This run uses the IHP SG13G2 PDK with a modified .lib file. The gates' delay, capacitance and power values were changed, so the results differ from those of the original IHP SG13G2. The other PDK files (.lef, .gds, wire RC) are unchanged.

File: config.mk
export PLATFORM = ihp-sg13g2
export DESIGN_NAME = pipelined_adder
export DESIGN_NICKNAME = d
export VERILOG_FILES = /design/src/rtl/adder_pkg.sv /design/src/rtl/adder_stage.sv /design/src/rtl/pipelined_adder.sv
export SDC_FILE = /design/constraint.sdc
export NUM_CORES = 1
export LEC_CHECK = 0
export ABC_AREA = 1
export BUFFER_PORTS_ARGS = -buffer_cell sg13g2_buf_2
export CAP_MARGIN = 10
export CORE_MARGIN = 20
export CORE_UTILIZATION = 55
export CTS_CLUSTER_DIAMETER = 120
export DETAILED_ROUTE_END_ITERATION = 10
export GPL_TIMING_DRIVEN = 0
export LIB_FILES = /design/modified/sg13g2_stdcell_typ_1p20V_25C.lib
export PLACE_DENSITY = 0.79
export SYNTH_ARGS = -nofsm -noshare
export SYNTH_HDL_FRONTEND = slang
export SYNTH_SLANG_ARGS = --single-unit
File: constraint.sdc
create_clock -name clk -period 5.3 [get_ports clk]
set_input_delay 0.53 -clock clk [delete_from_list [all_inputs] [get_ports clk]]
set_output_delay 0.53 -clock clk [all_outputs]
set_load 0.1 [all_outputs]
File: src/rtl/adder_pkg.sv
// Shared types and configuration helpers for the pipelined adder.
package adder_pkg;

    typedef enum logic {
        OP_ADD = 1'b0,
        OP_SUB = 1'b1
    } op_e;

    localparam int unsigned DEFAULT_WIDTH  = 32;
    localparam int unsigned DEFAULT_STAGES = 4;
    localparam int unsigned MIN_STAGES     = 1;

    function automatic bit cfg_legal(int unsigned width, int unsigned stages);
        return (stages >= MIN_STAGES) && (width >= stages) && ((width % stages) == 0);
    endfunction

    // Guarded so an illegal STAGES=0 reaches the fatal check instead of dividing by zero.
    function automatic int unsigned chunk_width(int unsigned width, int unsigned stages);
        return (stages == 0) ? width : width / stages;
    endfunction

endpackage

File: src/rtl/adder_stage.sv
// One pipeline slice: CHUNK-bit combinational add with carry in and carry out.
module adder_stage #(
    parameter int unsigned CHUNK = 8
) (
    input  logic [CHUNK-1:0] a,
    input  logic [CHUNK-1:0] b,
    input  logic             c_in,
    output logic [CHUNK-1:0] sum,
    output logic             c_out
);

    logic [CHUNK:0] total;

    always_comb begin
        total = {1'b0, a} + {1'b0, b} + {{CHUNK{1'b0}}, c_in};
    end

    assign sum   = total[CHUNK-1:0];
    assign c_out = total[CHUNK];

endmodule

File: src/rtl/pipelined_adder.sv
// Carry-skewed pipelined adder/subtractor with valid/ready handshake on both sides.
module pipelined_adder
    import adder_pkg::*;
#(
    parameter int unsigned WIDTH  = DEFAULT_WIDTH,
    parameter int unsigned STAGES = DEFAULT_STAGES
) (
    input  logic             clk,
    input  logic             rst,
    input  logic             in_valid,
    output logic             in_ready,
    input  logic [WIDTH-1:0] a,
    input  logic [WIDTH-1:0] b,
    input  logic             c_in,
    input  op_e              op,
    output logic             out_valid,
    input  logic             out_ready,
    output logic [WIDTH-1:0] sum,
    output logic             c_out,
    output logic             overflow
);

    localparam int unsigned CHUNK = chunk_width(WIDTH, STAGES);

    if (!cfg_legal(WIDTH, STAGES)) begin : g_cfg_check
        $fatal(1, "pipelined_adder: illegal WIDTH=%0d STAGES=%0d", WIDTH, STAGES);
    end

    logic [STAGES-1:0] valid_q;
    logic [STAGES-1:0] carry_q;
    logic [WIDTH-1:0]  a_q   [STAGES];
    logic [WIDTH-1:0]  b_q   [STAGES];
    logic [WIDTH-1:0]  sum_q [STAGES];

    logic [STAGES-1:0] load;
    logic [STAGES-1:0] src_valid;
    logic [STAGES-1:0] src_carry;
    logic [STAGES-1:0] chunk_carry;
    logic [WIDTH-1:0]  src_a   [STAGES];
    logic [WIDTH-1:0]  src_b   [STAGES];
    logic [WIDTH-1:0]  src_sum [STAGES];
    logic [WIDTH-1:0]  sum_d   [STAGES];
    logic [CHUNK-1:0]  chunk_sum [STAGES];

    logic [WIDTH-1:0]  b_eff;
    logic              carry_eff;

    // Subtraction folds into addition: a + ~b + !borrow_in.
    assign b_eff     = (op == OP_SUB) ? ~b : b;
    assign carry_eff = (op == OP_SUB) ? ~c_in : c_in;

    // Stage k is fed by stage k-1; stage 0 by the input port.
    always_comb begin
        src_valid[0] = in_valid;
        src_a[0]     = a;
        src_b[0]     = b_eff;
        src_sum[0]   = '0;
        src_carry[0] = carry_eff;
        for (int k = 1; k < int'(STAGES); k++) begin
            src_valid[k] = valid_q[k-1];
            src_a[k]     = a_q[k-1];
            src_b[k]     = b_q[k-1];
            src_sum[k]   = sum_q[k-1];
            src_carry[k] = carry_q[k-1];
        end
    end

    for (genvar k = 0; k < STAGES; k++) begin : g_stage
        adder_stage #(
            .CHUNK (CHUNK)
        ) u_adder_stage (
            .a     (src_a[k][k*CHUNK +: CHUNK]),
            .b     (src_b[k][k*CHUNK +: CHUNK]),
            .c_in  (src_carry[k]),
            .sum   (chunk_sum[k]),
            .c_out (chunk_carry[k])
        );
    end

    // Finished chunks below k pass through; chunk k is filled in by this stage.
    always_comb begin
        for (int k = 0; k < int'(STAGES); k++) begin
            sum_d[k] = src_sum[k];
            sum_d[k][k*CHUNK +: CHUNK] = chunk_sum[k];
        end
    end

    // A stage loads when empty or when everything downstream of it moves (bubble collapse).
    always_comb begin
        logic downstream_ready;
        downstream_ready = out_ready;
        load = '0;
        for (int k = int'(STAGES) - 1; k >= 0; k--) begin
            load[k]          = !valid_q[k] || downstream_ready;
            downstream_ready = load[k];
        end
    end

    always_ff @(posedge clk or posedge rst) begin
        if (rst) begin
            valid_q <= '0;
            carry_q <= '0;
            for (int k = 0; k < int'(STAGES); k++) begin
                a_q[k]   <= '0;
                b_q[k]   <= '0;
                sum_q[k] <= '0;
            end
        end else begin
            for (int k = 0; k < int'(STAGES); k++) begin
                if (load[k]) begin
                    valid_q[k] <= src_valid[k];
                    if (src_valid[k]) begin
                        a_q[k]     <= src_a[k];
                        b_q[k]     <= src_b[k];
                        sum_q[k]   <= sum_d[k];
                        carry_q[k] <= chunk_carry[k];
                    end
                end
            end
        end
    end

    assign in_ready  = load[0];
    assign out_valid = valid_q[STAGES-1];
    assign sum       = sum_q[STAGES-1];
    assign c_out     = carry_q[STAGES-1];
    assign overflow  = (a_q[STAGES-1][WIDTH-1] == b_q[STAGES-1][WIDTH-1]) &&
                       (sum_q[STAGES-1][WIDTH-1] != a_q[STAGES-1][WIDTH-1]);

endmodule

File: ihp-sg13g2_excerpts/config.mk
# From ihp-sg13g2/config.mk (excerpt)
# The design's config.mk overrides what is set with ?=.
export DONT_USE_CELLS += \
sg13g2_lgcp_1 \
sg13g2_sighold \
sg13g2_slgcp_1 \
sg13g2_dfrbp_2
export IO_PLACER_V ?= Metal2
export IO_PLACER_H ?= Metal3
export CORE_MARGIN ?= 17.5
export PLACE_DENSITY ?= 0.65
export MIN_ROUTING_LAYER    ?= Metal2
export MAX_ROUTING_LAYER    ?= Metal5
File: ihp-sg13g2_excerpts/tech.lef
# From ihp-sg13g2/lef/sg13g2_tech.lef (excerpt)
LAYER Metal1
  TYPE ROUTING ;
  DIRECTION HORIZONTAL ;
  PITCH 0.42 ;
  WIDTH 0.16 ;
END Metal1
LAYER Metal2
  TYPE ROUTING ;
  DIRECTION VERTICAL ;
  PITCH 0.48 ;
  WIDTH 0.20 ;
END Metal2
LAYER Metal3
  TYPE ROUTING ;
  DIRECTION HORIZONTAL ;
  PITCH 0.42 ;
  WIDTH 0.20 ;
END Metal3
LAYER Metal4
  TYPE ROUTING ;
  DIRECTION VERTICAL ;
  PITCH 0.48 ;
  WIDTH 0.20 ;
END Metal4
LAYER Metal5
  TYPE ROUTING ;
  DIRECTION HORIZONTAL ;
  PITCH 0.42 ;
  WIDTH 0.20 ;
END Metal5
# From ihp-sg13g2/lef/sg13g2_stdcell.lef (excerpt)
SITE CoreSite
  CLASS CORE ;
  SIZE 0.48 BY 3.78 ;
END CoreSite
File: ihp-sg13g2_excerpts/setRC.tcl
# From ihp-sg13g2/setRC.tcl (excerpt)
# Resistance in kohm and capacitance in pF, per um of wire. Final timing uses extracted values instead.
set_layer_rc -layer Metal2 -resistance 2.53519E-03 -capacitance 1.69121E-04
set_layer_rc -layer Metal3 -resistance 1.54329E-03 -capacitance 1.82832E-04
set_layer_rc -layer Metal4 -resistance 6.31424E-04 -capacitance 1.66454E-04
set_layer_rc -layer Metal5 -resistance 6.84051E-04 -capacitance 8.57431E-05
set_wire_rc -signal -resistance 2.07259E-03 -capacitance 1.73072E-04
set_wire_rc -clock -resistance 2.48603E-03 -capacitance 1.44812E-04
File: ihp-sg13g2_excerpts/modified/cells.lib
/* Modified .lib (not the original IHP SG13G2 values) */
/* An excerpt, not the whole library; the values are the modified ones that the flow read. Cells:
   for some kinds of gate, the type with the most total area after synthesis of the first run. It
   also covers part of the worst setup path after layout of the first run. Some of that path's arcs
   have their delay table, with only the index points near the path's slews and loads. The other
   tables are samples, cut to their first index points. Other cells, attributes and tables are
   omitted. */
/* /design/modified/sg13g2_stdcell_typ_1p20V_25C.lib (modified) */
library (sg13g2_stdcell_typ_1p20V_25C) {
  delay_model : table_lookup;
  capacitive_load_unit (1,pf);
  leakage_power_unit : "1pW";
  time_unit : "1ns";
  voltage_unit : "1V";
  nom_voltage : 1.2;
  power_lut_template (POWER_7x7ds1) {
    variable_1 : input_transition_time;
    variable_2 : total_output_net_capacitance;
  }
  lu_table_template (TIMING_DELAY_7x7ds1) {
    variable_1 : input_net_transition;
    variable_2 : total_output_net_capacitance;
  }
  power_lut_template (passive_POWER_7x1ds1) {
    variable_1 : input_transition_time;
  }
  cell (sg13g2_a21oi_1) {
    area : 9.072;
    cell_leakage_power : 203.769;
    pin (Y) {
      direction : "output";
      function : "!((A1*A2)+B1)";
      timing () {
        related_pin : "A1";
        timing_sense : negative_unate;
        timing_type : combinational;
        cell_rise (TIMING_DELAY_7x7ds1) {
          index_1 ("0.0186, 0.0966");
          index_2 ("0.001, 0.0234, 0.039");
          values ( \
            "0.0455029, 0.173342, 0.260674", \
            "0.0704684, 0.204827, 0.29257" \
          );
        }
      }
    }
    pin (A1) {
      direction : "input";
      capacitance : 0.00379754;
    }
    pin (A2) {
      direction : "input";
      capacitance : 0.00384236;
    }
    pin (B1) {
      direction : "input";
      capacitance : 0.00362665;
    }
  }
  cell (sg13g2_and2_1) {
    area : 9.072;
    cell_leakage_power : 275.22;
    pin (X) {
      direction : "output";
      function : "(A*B)";
      timing () {
        related_pin : "A";
        timing_sense : positive_unate;
        timing_type : combinational;
        cell_rise (TIMING_DELAY_7x7ds1) {
          index_1 ("0.0186, 0.0966, 0.174");
          index_2 ("0.001, 0.0234, 0.039");
          values ( \
            "0.0948054, 0.193167, 0.255663", \
            "0.140837, 0.24059, 0.302977", \
            "0.171044, 0.271979, 0.334689" \
          );
        }
      }
    }
    pin (A) {
      direction : "input";
      capacitance : 0.00386469;
    }
    pin (B) {
      direction : "input";
      capacitance : 0.0038549;
    }
  }
  cell (sg13g2_buf_1) {
    area : 7.2576;
    cell_leakage_power : 220.634;
    pin (X) {
      direction : "output";
      function : "A";
    }
    pin (A) {
      direction : "input";
      capacitance : 0.00328192;
    }
  }
  cell (sg13g2_buf_2) {
    area : 9.072;
    pin (X) {
      direction : "output";
      function : "A";
      timing () {
        related_pin : "A";
        timing_sense : positive_unate;
        timing_type : combinational;
        cell_fall (TIMING_DELAY_7x7ds1) {
          index_1 ("0.0186, 0.0966");
          index_2 ("0.0468, 0.078, 0.1296");
          values ( \
            "0.118891, 0.152975, 0.208729", \
            "0.155345, 0.189511, 0.245232" \
          );
        }
      }
    }
    pin (A) {
      direction : "input";
      capacitance : 0.00379793;
    }
  }
  cell (sg13g2_dfrbpq_1) {
    area : 48.9888;
    cell_leakage_power : 663.671;
    pin (Q) {
      direction : "output";
      function : "IQ";
      timing () {
        related_pin : "CLK";
        timing_sense : non_unate;
        timing_type : rising_edge;
        cell_rise (TIMING_DELAY_7x7ds1) {
          index_1 ("0.0186, 0.0966");
          index_2 ("0.001, 0.0234");
          values ( \
            "0.211021, 0.299101", \
            "0.261742, 0.350598" \
          );
        }
      }
    }
    pin (CLK) {
      direction : "input";
      capacitance : 0.00293586;
      internal_power () {
        rise_power (passive_POWER_7x1ds1) {
          index_1 ("0.0186, 0.0966");
          values ( \
            "0.00817463, 0.00788877" \
          );
        }
      }
    }
    pin (D) {
      direction : "input";
      capacitance : 0.0015048;
    }
    pin (RESET_B) {
      direction : "input";
      capacitance : 0.00539186;
    }
    ff (IQ,IQN) {
      clear : "RESET_B'";
      clocked_on : "CLK";
      next_state : "D";
    }
  }
  cell (sg13g2_inv_1) {
    area : 5.4432;
    cell_leakage_power : 132.307;
    pin (Y) {
      direction : "output";
      function : "!(A)";
      timing () {
        related_pin : "A";
        timing_sense : negative_unate;
        timing_type : combinational;
        cell_fall (TIMING_DELAY_7x7ds1) {
          index_1 ("0.0186, 0.0966, 0.174, 0.3294");
          index_2 ("0.001, 0.0234");
          values ( \
            "0.0214745, 0.0779201", \
            "0.0428589, 0.127278", \
            "0.0544393, 0.164047", \
            "0.0690855, 0.219067" \
          );
        }
      }
    }
    pin (A) {
      direction : "input";
      capacitance : 0.00444455;
    }
  }
  cell (sg13g2_mux2_1) {
    area : 18.144;
    cell_leakage_power : 302.997;
    pin (X) {
      direction : "output";
      function : "(!S*A0)+(S*A1)";
      timing () {
        related_pin : "A0";
        timing_sense : positive_unate;
        timing_type : combinational;
        cell_rise (TIMING_DELAY_7x7ds1) {
          index_1 ("0.0186, 0.0966, 0.174");
          index_2 ("0.001, 0.0234");
          values ( \
            "0.0948702, 0.179673", \
            "0.137516, 0.222718", \
            "0.166536, 0.252811" \
          );
        }
      }
      internal_power () {
        related_pin : "S";
        rise_power (POWER_7x7ds1) {
          index_1 ("0.0186, 0.0966, 0.174");
          index_2 ("0.001, 0.0234");
          values ( \
            "0.00825986, 0.00860621", \
            "0.00817674, 0.00850552", \
            "0.00814835, 0.0084127" \
          );
        }
      }
    }
    pin (A0) {
      direction : "input";
      capacitance : 0.00347569;
    }
    pin (A1) {
      direction : "input";
      capacitance : 0.00360576;
    }
    pin (S) {
      direction : "input";
      capacitance : 0.00631289;
    }
  }
  cell (sg13g2_nand2_1) {
    area : 7.2576;
    cell_leakage_power : 110.494;
    pin (Y) {
      direction : "output";
      function : "!(A*B)";
      timing () {
        related_pin : "A";
        timing_sense : negative_unate;
        timing_type : combinational;
        cell_fall (TIMING_DELAY_7x7ds1) {
          index_1 ("0.0186, 0.0966, 0.174");
          index_2 ("0.001, 0.0234");
          values ( \
            "0.0467314, 0.19242", \
            "0.0820434, 0.256678", \
            "0.101948, 0.311857" \
          );
        }
      }
    }
    pin (A) {
      direction : "input";
      capacitance : 0.00389601;
    }
    pin (B) {
      direction : "input";
      capacitance : 0.00402046;
    }
  }
  cell (sg13g2_nor2_1) {
    area : 7.2576;
    cell_leakage_power : 122.727;
    pin (Y) {
      direction : "output";
      function : "!(A+B)";
      timing () {
        related_pin : "B";
        timing_sense : negative_unate;
        timing_type : combinational;
        cell_rise (TIMING_DELAY_7x7ds1) {
          index_1 ("0.0186, 0.0966, 0.174, 0.3294");
          index_2 ("0.001, 0.0234");
          values ( \
            "0.0333171, 0.157811", \
            "0.0548192, 0.190997", \
            "0.0664337, 0.222262", \
            "0.0822844, 0.277174" \
          );
        }
      }
      internal_power () {
        related_pin : "B";
        rise_power (POWER_7x7ds1) {
          index_1 ("0.0186, 0.0966");
          index_2 ("0.001, 0.0234, 0.039");
          values ( \
            "0.00135263, 0.00160562, 0.00160714", \
            "0.00130212, 0.00145224, 0.00147375" \
          );
        }
      }
    }
    pin (A) {
      direction : "input";
      capacitance : 0.0044698;
    }
    pin (B) {
      direction : "input";
      capacitance : 0.00429102;
    }
  }
  cell (sg13g2_o21ai_1) {
    area : 9.072;
    cell_leakage_power : 211.489;
    pin (Y) {
      direction : "output";
      function : "!((A1+A2)*B1)";
      timing () {
        related_pin : "A1";
        timing_sense : negative_unate;
        timing_type : combinational;
        cell_rise (TIMING_DELAY_7x7ds1) {
          index_1 ("0.0186, 0.0966");
          index_2 ("0.001, 0.0234, 0.039");
          values ( \
            "0.0621626, 0.207973, 0.307815", \
            "0.0886739, 0.23811, 0.338215" \
          );
        }
      }
    }
    pin (A1) {
      direction : "input";
      capacitance : 0.00407958;
    }
    pin (A2) {
      direction : "input";
      capacitance : 0.00404213;
    }
    pin (B1) {
      direction : "input";
      capacitance : 0.00388365;
    }
  }
  cell (sg13g2_xnor2_1) {
    area : 14.5152;
    cell_leakage_power : 233.72;
    pin (Y) {
      direction : "output";
      function : "!(A^B)";
      timing () {
        related_pin : "A";
        timing_sense : non_unate;
        timing_type : combinational;
        cell_rise (TIMING_DELAY_7x7ds1) {
          index_1 ("0.0186, 0.0966");
          index_2 ("0.001, 0.0234, 0.039");
          values ( \
            "0.083226, 0.285215, 0.422811", \
            "0.125365, 0.334432, 0.472585" \
          );
        }
      }
    }
    pin (A) {
      direction : "input";
      capacitance : 0.0084889;
    }
    pin (B) {
      direction : "input";
      capacitance : 0.00768335;
    }
  }
}
Results with the modified .lib:
Cells and area after synthesis of the first run, for the excerpt's cell types:

Cells by type
* dfrbpq_1: count 186, area of all instances 9111.9 um^2
* mux2_1: count 79, area of all instances 1433.4 um^2
* nor2_1: count 132, area of all instances 958.0 um^2
* a21oi_1: count 97, area of all instances 880.0 um^2
* xnor2_1: count 60, area of all instances 870.9 um^2
* o21ai_1: count 35, area of all instances 317.5 um^2
* inv_1: count 49, area of all instances 266.7 um^2
* buf_1: count 32, area of all instances 232.2 um^2
* nand2_1: count 32, area of all instances 232.2 um^2
* and2_1: count 8, area of all instances 72.6 um^2
* buf_2: count 1, area of all instances 9.1 um^2
* types not in the excerpt (8): count 50, area of all instances 558.7 um^2
* all cells: count 761, area of all instances 14943.3 um^2

Slew, load and delay along the final worst setup path of the first run:

Loads are pin plus wire capacitance. Wire resistance can move a delay away from a plain table lookup.

* kind: register -> output
* clock arrival at the launching flip-flop: 0.4195 ns

Arc by arc
* dfrbpq_1: timing arc CLK to Q, transitions rise to rise, wire delay to the input 0.0000 ns, input slew 0.0270 ns, load capacitance 0.0095 pF, arc delay 0.2498 ns
* inv_1: timing arc A to Y, transitions rise to fall, wire delay to the input 0.0001 ns, input slew 0.0648 ns, load capacitance 0.0083 pF, arc delay 0.0578 ns
* nor2_1: timing arc B to Y, transitions fall to rise, wire delay to the input 0.0001 ns, input slew 0.0422 ns, load capacitance 0.0109 pF, arc delay 0.0963 ns
* inv_1: timing arc A to Y, transitions rise to fall, wire delay to the input 0.0001 ns, input slew 0.1006 ns, load capacitance 0.0095 pF, arc delay 0.0760 ns
* nor2_1: timing arc B to Y, transitions fall to rise, wire delay to the input 0.0000 ns, input slew 0.0535 ns, load capacitance 0.0173 pF, arc delay 0.1372 ns
* nand2_1: timing arc A to Y, transitions rise to fall, wire delay to the input 0.0002 ns, input slew 0.1492 ns, load capacitance 0.0111 pF, arc delay 0.1847 ns
* nor2_1: timing arc B to Y, transitions fall to rise, wire delay to the input 0.0001 ns, input slew 0.1447 ns, load capacitance 0.0122 pF, arc delay 0.1361 ns
* inv_1: timing arc A to Y, transitions rise to fall, wire delay to the input 0.0002 ns, input slew 0.1238 ns, load capacitance 0.0108 pF, arc delay 0.0878 ns
* buf_2: timing arc A to X, transitions fall to fall, wire delay to the input 0.0001 ns, input slew 0.0632 ns, load capacitance 0.1061 pF, arc delay 0.2028 ns

* data arrival time: 1.6509 ns
* required time: 4.7700 ns
* path slack: 3.1191 ns

Results with the modified .lib:
==> results of run 1 <==
==> cell type report <==
class / count / share of cell area [%]
multi-input cells: 491 / 29.5
clock buffers: 55 / 8.64
repair buffers: 170 / 7.94
plain buffers: 34 / 1.48
inverters: 50 / 1.53
flip-flops and latches: 186 / 50.9
==> routing by layer <==
metal	wire [um]	track usage (%)	vias up	part of all wire [%]
Metal5	0	0	-	0
Metal4	441	0	0	1.6
Metal3	12000	13.8	55	44
Metal2	15000	22.6	2670	55
Metal1	-	-	3089	-
==> cells by family (layout without fill, tap and decap cells) <==
family / after synthesis / in the layout / share of synthesized area (%)
compound gates: 137 / 137 / 8.43
xor+xnor: 74 / 74 / 7.19
buf+inv: 84 / 309 / 3.61
flops: 186 / 186 / 61.0
mux: 79 / 79 / 9.59
simple gates: 201 / 201 / 10.2
==> report_power, final <==
part | internal, mW | total (mW) | switching [mW]
Clock | 0.576 | 1.09 | 0.512
Sequential | 1.82 | 2.02 | 0.206
Combinational | 0.308 | 1.17 | 0.864
Total | 2.70 | 4.29 | 1.58
==> tightest hold or removal path, cell delays in order <==
cell,delay (ns)
buf_2,0.06
nor2_1,0.06
a21oi_1,0.03
==> cell usage in the layout, fill, tap and decap left out <==
cell / Yosys / routed
dfrbpq_1: 186 / 186
nor2_1: 132 / 132
buf_2: 1 / 105
buf_1: 32 / 104
a21oi_1: 97 / 97
mux2_1: 79 / 79
xnor2_1: 60 / 60
inv_1: 49 / 49
o21ai_1: 35 / 35
buf_8: 1 / 34
nand2_1: 32 / 32
nor2b_1: 20 / 20
buf_16: 0 / 16
xor2_1: 14 / 14
and2_1: 8 / 8
nor3_1: 6 / 6
nand2b_1: 3 / 3
a22oi_1: 3 / 3
a21oi_2: 2 / 2
inv_2: 1 / 1
==> cell usage after synthesis, drive strengths merged <==
cell type,number
a21oi,99
a22oi,3
and2,8
buf,34
dfrbpq,186
inv,50
mux2,79
nand2,32
nand2b,3
nor2,132
nor2b,20
nor3,6
o21ai,35
xnor2,60
xor2,14
==> flip-flops by register name (all words and copies together), names as in the netlist <==
| register | count |
|---|---|
| a_q | 49 |
| b_q | 49 |
| src_sum | 48 |
| sum | 32 |
| carry_q | 4 |
| valid_q | 4 |
==> worst paths after layout <==
kind,depth (start not counted),from,slack [ns],to
max,8,valid_q[3]$_DFFE_PP0P_,3.12,in_ready
min,3,a[9],0.31,a_q[105]$_DFFE_PP0P_
max reg2reg,12,valid_q[3]$_DFFE_PP0P_,3.14,a_q[123]$_DFFE_PP0P_
min reg2reg,2,a_q[90]$_DFFE_PP0P_,0.38,a_q[58]$_DFFE_PP0P_
max in group asynchronous,6,rst,3.83,sum[8]$_DFFE_PP0P_
min in group asynchronous,3,rst,0.62,valid_q[3]$_DFFE_PP0P_
==> metrics by stage <==
| stage | setup TNS [ns] | cell area (sq um) | total power [mW] |
|---|---|---|---|
| finish | 0 | 17900 | 4.29 |
| global route | 0 | 17900 | 4.48 |
| CTS | 0 | 17900 | 4.30 |
| detailed placement | 0 | 16400 | 3.20 |
| global placement | -101.32 | 15900 | 3.18 |
| floorplan | 0 | 14900 | 2.95 |
==> results.json, run 1 <==
{
  "status": "finished with violations",
  "violations": "max-fanout violations",
  "synth_area_sq_um": 14900,
  "antenna_found_initial": 0,
  "drc": 0,
  "dr_total_vias": 5814,
  "yosys-top-cells-area": "dfrbpq_1 61%, mux2_1 9.6%, nor2_1 6.4%",
  "ant_nets": 0,
  "drive_above_1_share_pct": 16.0,
  "start_util_pct": 57.2,
  "grt_max_degree": 17,
  "clock-skew-final_ns": 0.00557,
  "final_nets": 1052,
  "crit_chain": "inv_1 > nor2_1 > inv_1 > nor2_1 > nand2_1 > nor2_1 > inv_1 > buf_2",
  "diodes": 0,
  "cts_tree": "built",
  "io_buffers": 104,
  "cts_buffers": 49,
  "ys_seq_area_share_pct": 61.0,
  "max_slew.worst_pin.slew_ns": 0.375,
  "htreeDepth": 5,
  "hold_viol": 0,
  "p_leak_nw": 903,
  "fin_cells": 986,
  "cts-root-buf": "buf_8",
  "die_area_sq_um": 42000,
  "die_h_um": 205,
  "crit_buf_inv": 4,
  "hpwlAfterDp_um": 21000,
  "setup_violations": 0,
  "finalCriticalPeriod_ns": 2.18,
  "drtPass1Iterations": 5,
  "drv_fanout": 1,
  "routedWlPerCell_um": 27.8,
  "critPathTopFamily": "simple AND/OR/NAND/NOR gates",
  "max-cap-violations": 0,
  "drt_wl_total_um": 27400,
  "n_tap_cell": 0,
  "drv_slew": 0,
  "synth_cell_type_count": 19,
  "yosysTopAreaCell": "dfrbpq_1",
  "register_area_sq_um": 9110,
  "cts_max_path_buffers": 3,
  "fill_cells": 1192,
  "start_kind": "flop",
  "grt_use_total_pct": 8.86,
  "core.rowCount": 42,
  "cts_setup_buffers": 0,
  "cp_max_fo": 3,
  "grt_pass1_vias": 6052,
  "powerDensity_nw_per_um2": 239,
  "clock_sinks": 186,
  "multiInputGateArea_sq_um": 5290,
  "die_x_um": 205,
  "syn-num-nets": 831,
  "gp_congestion": 0.552,
  "relSlewSlack_pct": 85.0,
  "cts_resized": 0,
  "insertion_delay_ns": 0.42,
  "crit_type": "reg2out",
  "worstPathRequired_ns": 4.77,
  "place_inst": 931,
  "grt_pass1_wl_um": 42000,
  "critPathCaptureType": "output port",
  "syn_inst": 761,
  "first_iter_violations": 258,
  "syn_to_final_growth_pct": 19.9,
  "rsz0062_at_grt": "no",
  "synth_top_cell_area_share_pct": 61.0,
  "crit_slowest_cell": "dfrbpq_1",
  "crit_arrival_ns": 1.65,
  "yosys_warnings": 1,
  "fin_crit_sh_pct": 41.1,
  "ir_worst_vdd_uv": 2410,
  "postCtsHoldBufs": 0,
  "final.setup.worst_slack_ns": 3.12,
  "clock.fmax_mhz": 459,
  "slowest_delay_ns": 0.25,
  "clk_pin_slew_worst_paths_ns": 0.03,
  "synth-seq-cells": 186,
  "pin_count": 106,
  "vias_per_cell": 5.90,
  "hp-class": "in2reg",
  "fin_util_pct": 68.5,
  "holdWs_ns": 0.306,
  "overflow": 0,
  "place_ws_ns": 2.82,
  "postSynthAreaPerCell_sq_um": 19.6,
  "coreArea_sq_um": 26100
}
No activity file was read; power rests on OpenSTA's default activity.
==> run 2, diff against run 1 <==
--- a/config.mk
+++ b/config.mk
@@ -9,12 +9,12 @@
 export BUFFER_PORTS_ARGS = -buffer_cell sg13g2_buf_2
 export CAP_MARGIN = 10
 export CORE_MARGIN = 20
-export CORE_UTILIZATION = 55
+export CORE_UTILIZATION = 52
 export CTS_CLUSTER_DIAMETER = 120
 export DETAILED_ROUTE_END_ITERATION = 10
 export GPL_TIMING_DRIVEN = 0
 export LIB_FILES = /design/modified/sg13g2_stdcell_typ_1p20V_25C.lib
-export PLACE_DENSITY = 0.79
+export PLACE_DENSITY = 0.78
 export SYNTH_ARGS = -nofsm -noshare
 export SYNTH_HDL_FRONTEND = slang
 export SYNTH_SLANG_ARGS = --single-unit
==> constraint.sdc (replaced) <==
create_clock -name clk -period 2 [get_ports clk]
set_input_delay 0.2 -clock clk [delete_from_list [all_inputs] [get_ports clk]]
set_output_delay 0.2 -clock clk [all_outputs]
set_load 0.1 [all_outputs]
Results with the modified .lib:
==> results.json, run 2 (same netlist as run 1, synthesis figures left out) <==
{
  "status": "finished with violations",
  "violations": "max-fanout violations",
  "relSlewSlack_pct": 84.0,
  "finalCriticalPeriod_ns": 1.88,
  "grt_pass1_vias": 6210,
  "register_area_sq_um": 9110,
  "coreArea_sq_um": 28100,
  "cts_max_path_buffers": 3,
  "layout_commonest_cell": "dfrbpq_1",
  "cts_buffers": 49,
  "crit_arrival_ns": 2.14,
  "drt_wl_total_um": 28200,
  "dr_total_vias": 5907,
  "cpMostUsedCell": "a21oi_2",
  "clk_pin_slew_worst_paths_ns": 0.03,
  "core.rowCount": 44,
  "r2r-end": "src_sum[23]$_DFFE_PP0P_",
  "cts-root-buf": "buf_8",
  "place_ws_ns": -0.148,
  "diodes": 0,
  "syn_to_final_growth_pct": 22.8,
  "wl_metal2_um": 15400,
  "drv_fanout": 1,
  "final_nets": 1074,
  "final_cell_mix": "185 x dfrbpq_1, 130 x nor2_1, 111 x buf_2",
  "crit_type": "reg2reg",
  "crit_slowest_cell": "dfrbpq_1",
  "hold_viol": 0,
  "routed.top_layer": "Metal4",
  "io_buffers": 104,
  "p_leak_nw": 1060,
  "critPathTopFamily": "compound AO/OA/AOI/OAI gates",
  "overflow": 0,
  "cts_tree": "built",
  "r2r_start": "b_q[80]$_DFFE_PP0P_",
  "n_tap_cell": 0,
  "gp_congestion": 0.546,
  "drc": 0,
  "fill_cells": 1288,
  "drtPass1Iterations": 4,
  "grt_max_degree": 17,
  "drive_above_1_share_pct": 18.0,
  "die_h_um": 210,
  "die_x_um": 210,
  "multiInputGateArea_sq_um": 5350,
  "ant_nets": 0,
  "crit_chain": "nand2_2 > o21ai_1 > a21oi_2 > inv_1 > a21oi_2 > nor2_1 > a21oi_2 > o21ai_1 > a21oi_2 > nor2_1 > o21ai_1 > nand2b_1 > a21oi_1",
  "max_slew.worst_pin.slew_ns": 0.402,
  "insertion_delay_ns": 0.42,
  "holdPathStages": 2,
  "powerDensity_nw_per_um2": 623,
  "setup_violations": 0,
  "crit_buf_inv": 1,
  "clock_sinks": 186,
  "max-cap-violations": 0,
  "final_area_sq_um": 18400,
  "start_util_pct": 53.2,
  "worstPathRequired_ns": 2.26,
  "drv_slew": 0,
  "ir_worst_vdd_uv": 21400,
  "vias_per_cell": 5.85,
  "routedWlPerCell_um": 27.9,
  "finalPower_mw": 11.4,
  "final.setup.worst_slack_ns": 0.121,
  "start_kind": "flop",
  "clock.fmax_mhz": 532,
  "fin_crit_sh_pct": 93.9,
  "dr_wl_metal4_um": 625,
  "first_iter_violations": 234,
  "cp_max_fo": 3,
  "die_area_sq_um": 43900,
  "cp.depth": 13,
  "dpl_cell_area_sq_um": 16400,
  "grt_use_total_pct": 8.64,
  "hpwlAfterDp_um": 21500,
  "worst_r2r_path_depth": 13,
  "htreeDepth": 5,
  "grt_pass1_wl_um": 43000,
  "hp-class": "in2reg",
  "pin_count": 106,
  "clock-skew-final_ns": 0.00530,
  "r2r_slack_ns": 0.12,
  "critPathCaptureType": "flop",
  "antenna_found_initial": 0,
  "crit_end": "src_sum[23]$_DFFE_PP0P_",
  "fin_setup_tns_ns": 0,
  "slowest_delay_ns": 0.31,
  "crit_start": "b_q[80]$_DFFE_PP0P_",
  "metal3_length_um": 12100
}
==> run 2: cell count changes in the layout (fill, tap and decap cells not counted), sizes merged <==
cell	previous run	this run
buf	259	263
dlygate4sd3	0	19
==> run 2: how the worst min path moves through the flow <==
stage | to | slack, ns | startpoint
after floorplan | a_q[105]$_DFFE_PP0P_ | 0.33 | a[9]
after global placement | a_q[112]$_DFFE_PP0P_ | 0.37 | a_q[112]$_DFFE_PP0P_
after detailed placement | a_q[62]$_DFFE_PP0P_ | 0.38 | a_q[94]$_DFFE_PP0P_
after CTS | a_q[110]$_DFFE_PP0P_ | 0.002 | a[14]
after global routing | a_q[127]$_DFFE_PP0P_ | 0.001 | a[31]
final | a_q[116]$_DFFE_PP0P_ | 0.02 | a[20]
==> run 2: power breakdown <==
| group | internal, mW | switching (mW) |
|---|---|---|
| clock | 1.53 | 1.34 |
| sequential | 4.82 | 0.542 |
| combinational | 0.849 | 2.35 |
==> run 2: worst register-to-register path, stage by stage (launching register included) <==
cell,delay (ns)
dfrbpq_1,0.31
nand2_2,0.15
o21ai_1,0.10
a21oi_2,0.11
inv_1,0.07
a21oi_2,0.09
nor2_1,0.11
a21oi_2,0.07
o21ai_1,0.20
a21oi_2,0.13
nor2_1,0.11
o21ai_1,0.11
nand2b_1,0.10
a21oi_1,0.07
==> run 2: final cells by class <==
class | instances | area share [%]
Sequential cell | 186 | 49.7
Clock buffer | 56 | 8.47
Timing Repair Buffer | 192 | 9.74
Inverter | 50 | 1.52
Buffer | 34 | 1.44
Multi-Input combinational cell | 491 | 29.2
==> run 2: layer usage <==
metal   up-vias  track usage, %
Metal4        0           0.141
Metal5        -               0
Metal1     3153               -
Metal2     2673            22.0
Metal3       81            13.4
==> run 2: metrics by stage <==
step                      std cells  hold WS, ns  util (%)
after floorplan                 761        0.329         -
after global placement          865        0.368      56.6
after detailed placement        930        0.376      58.2
after CTS                      1004      0.00157      64.9
after global routing           1009      0.00102      65.3
final                          1009       0.0234      65.3
==> run 2: what timing repair did <==
action | CTS | global route
setup endpoints to repair | 41 | 68
resized for setup | 5 | 20
setup buffers | 0 | 4
hold buffers | 18 | 1
pin swaps | 0 | 5
hold endpoints to repair | 18 | 1
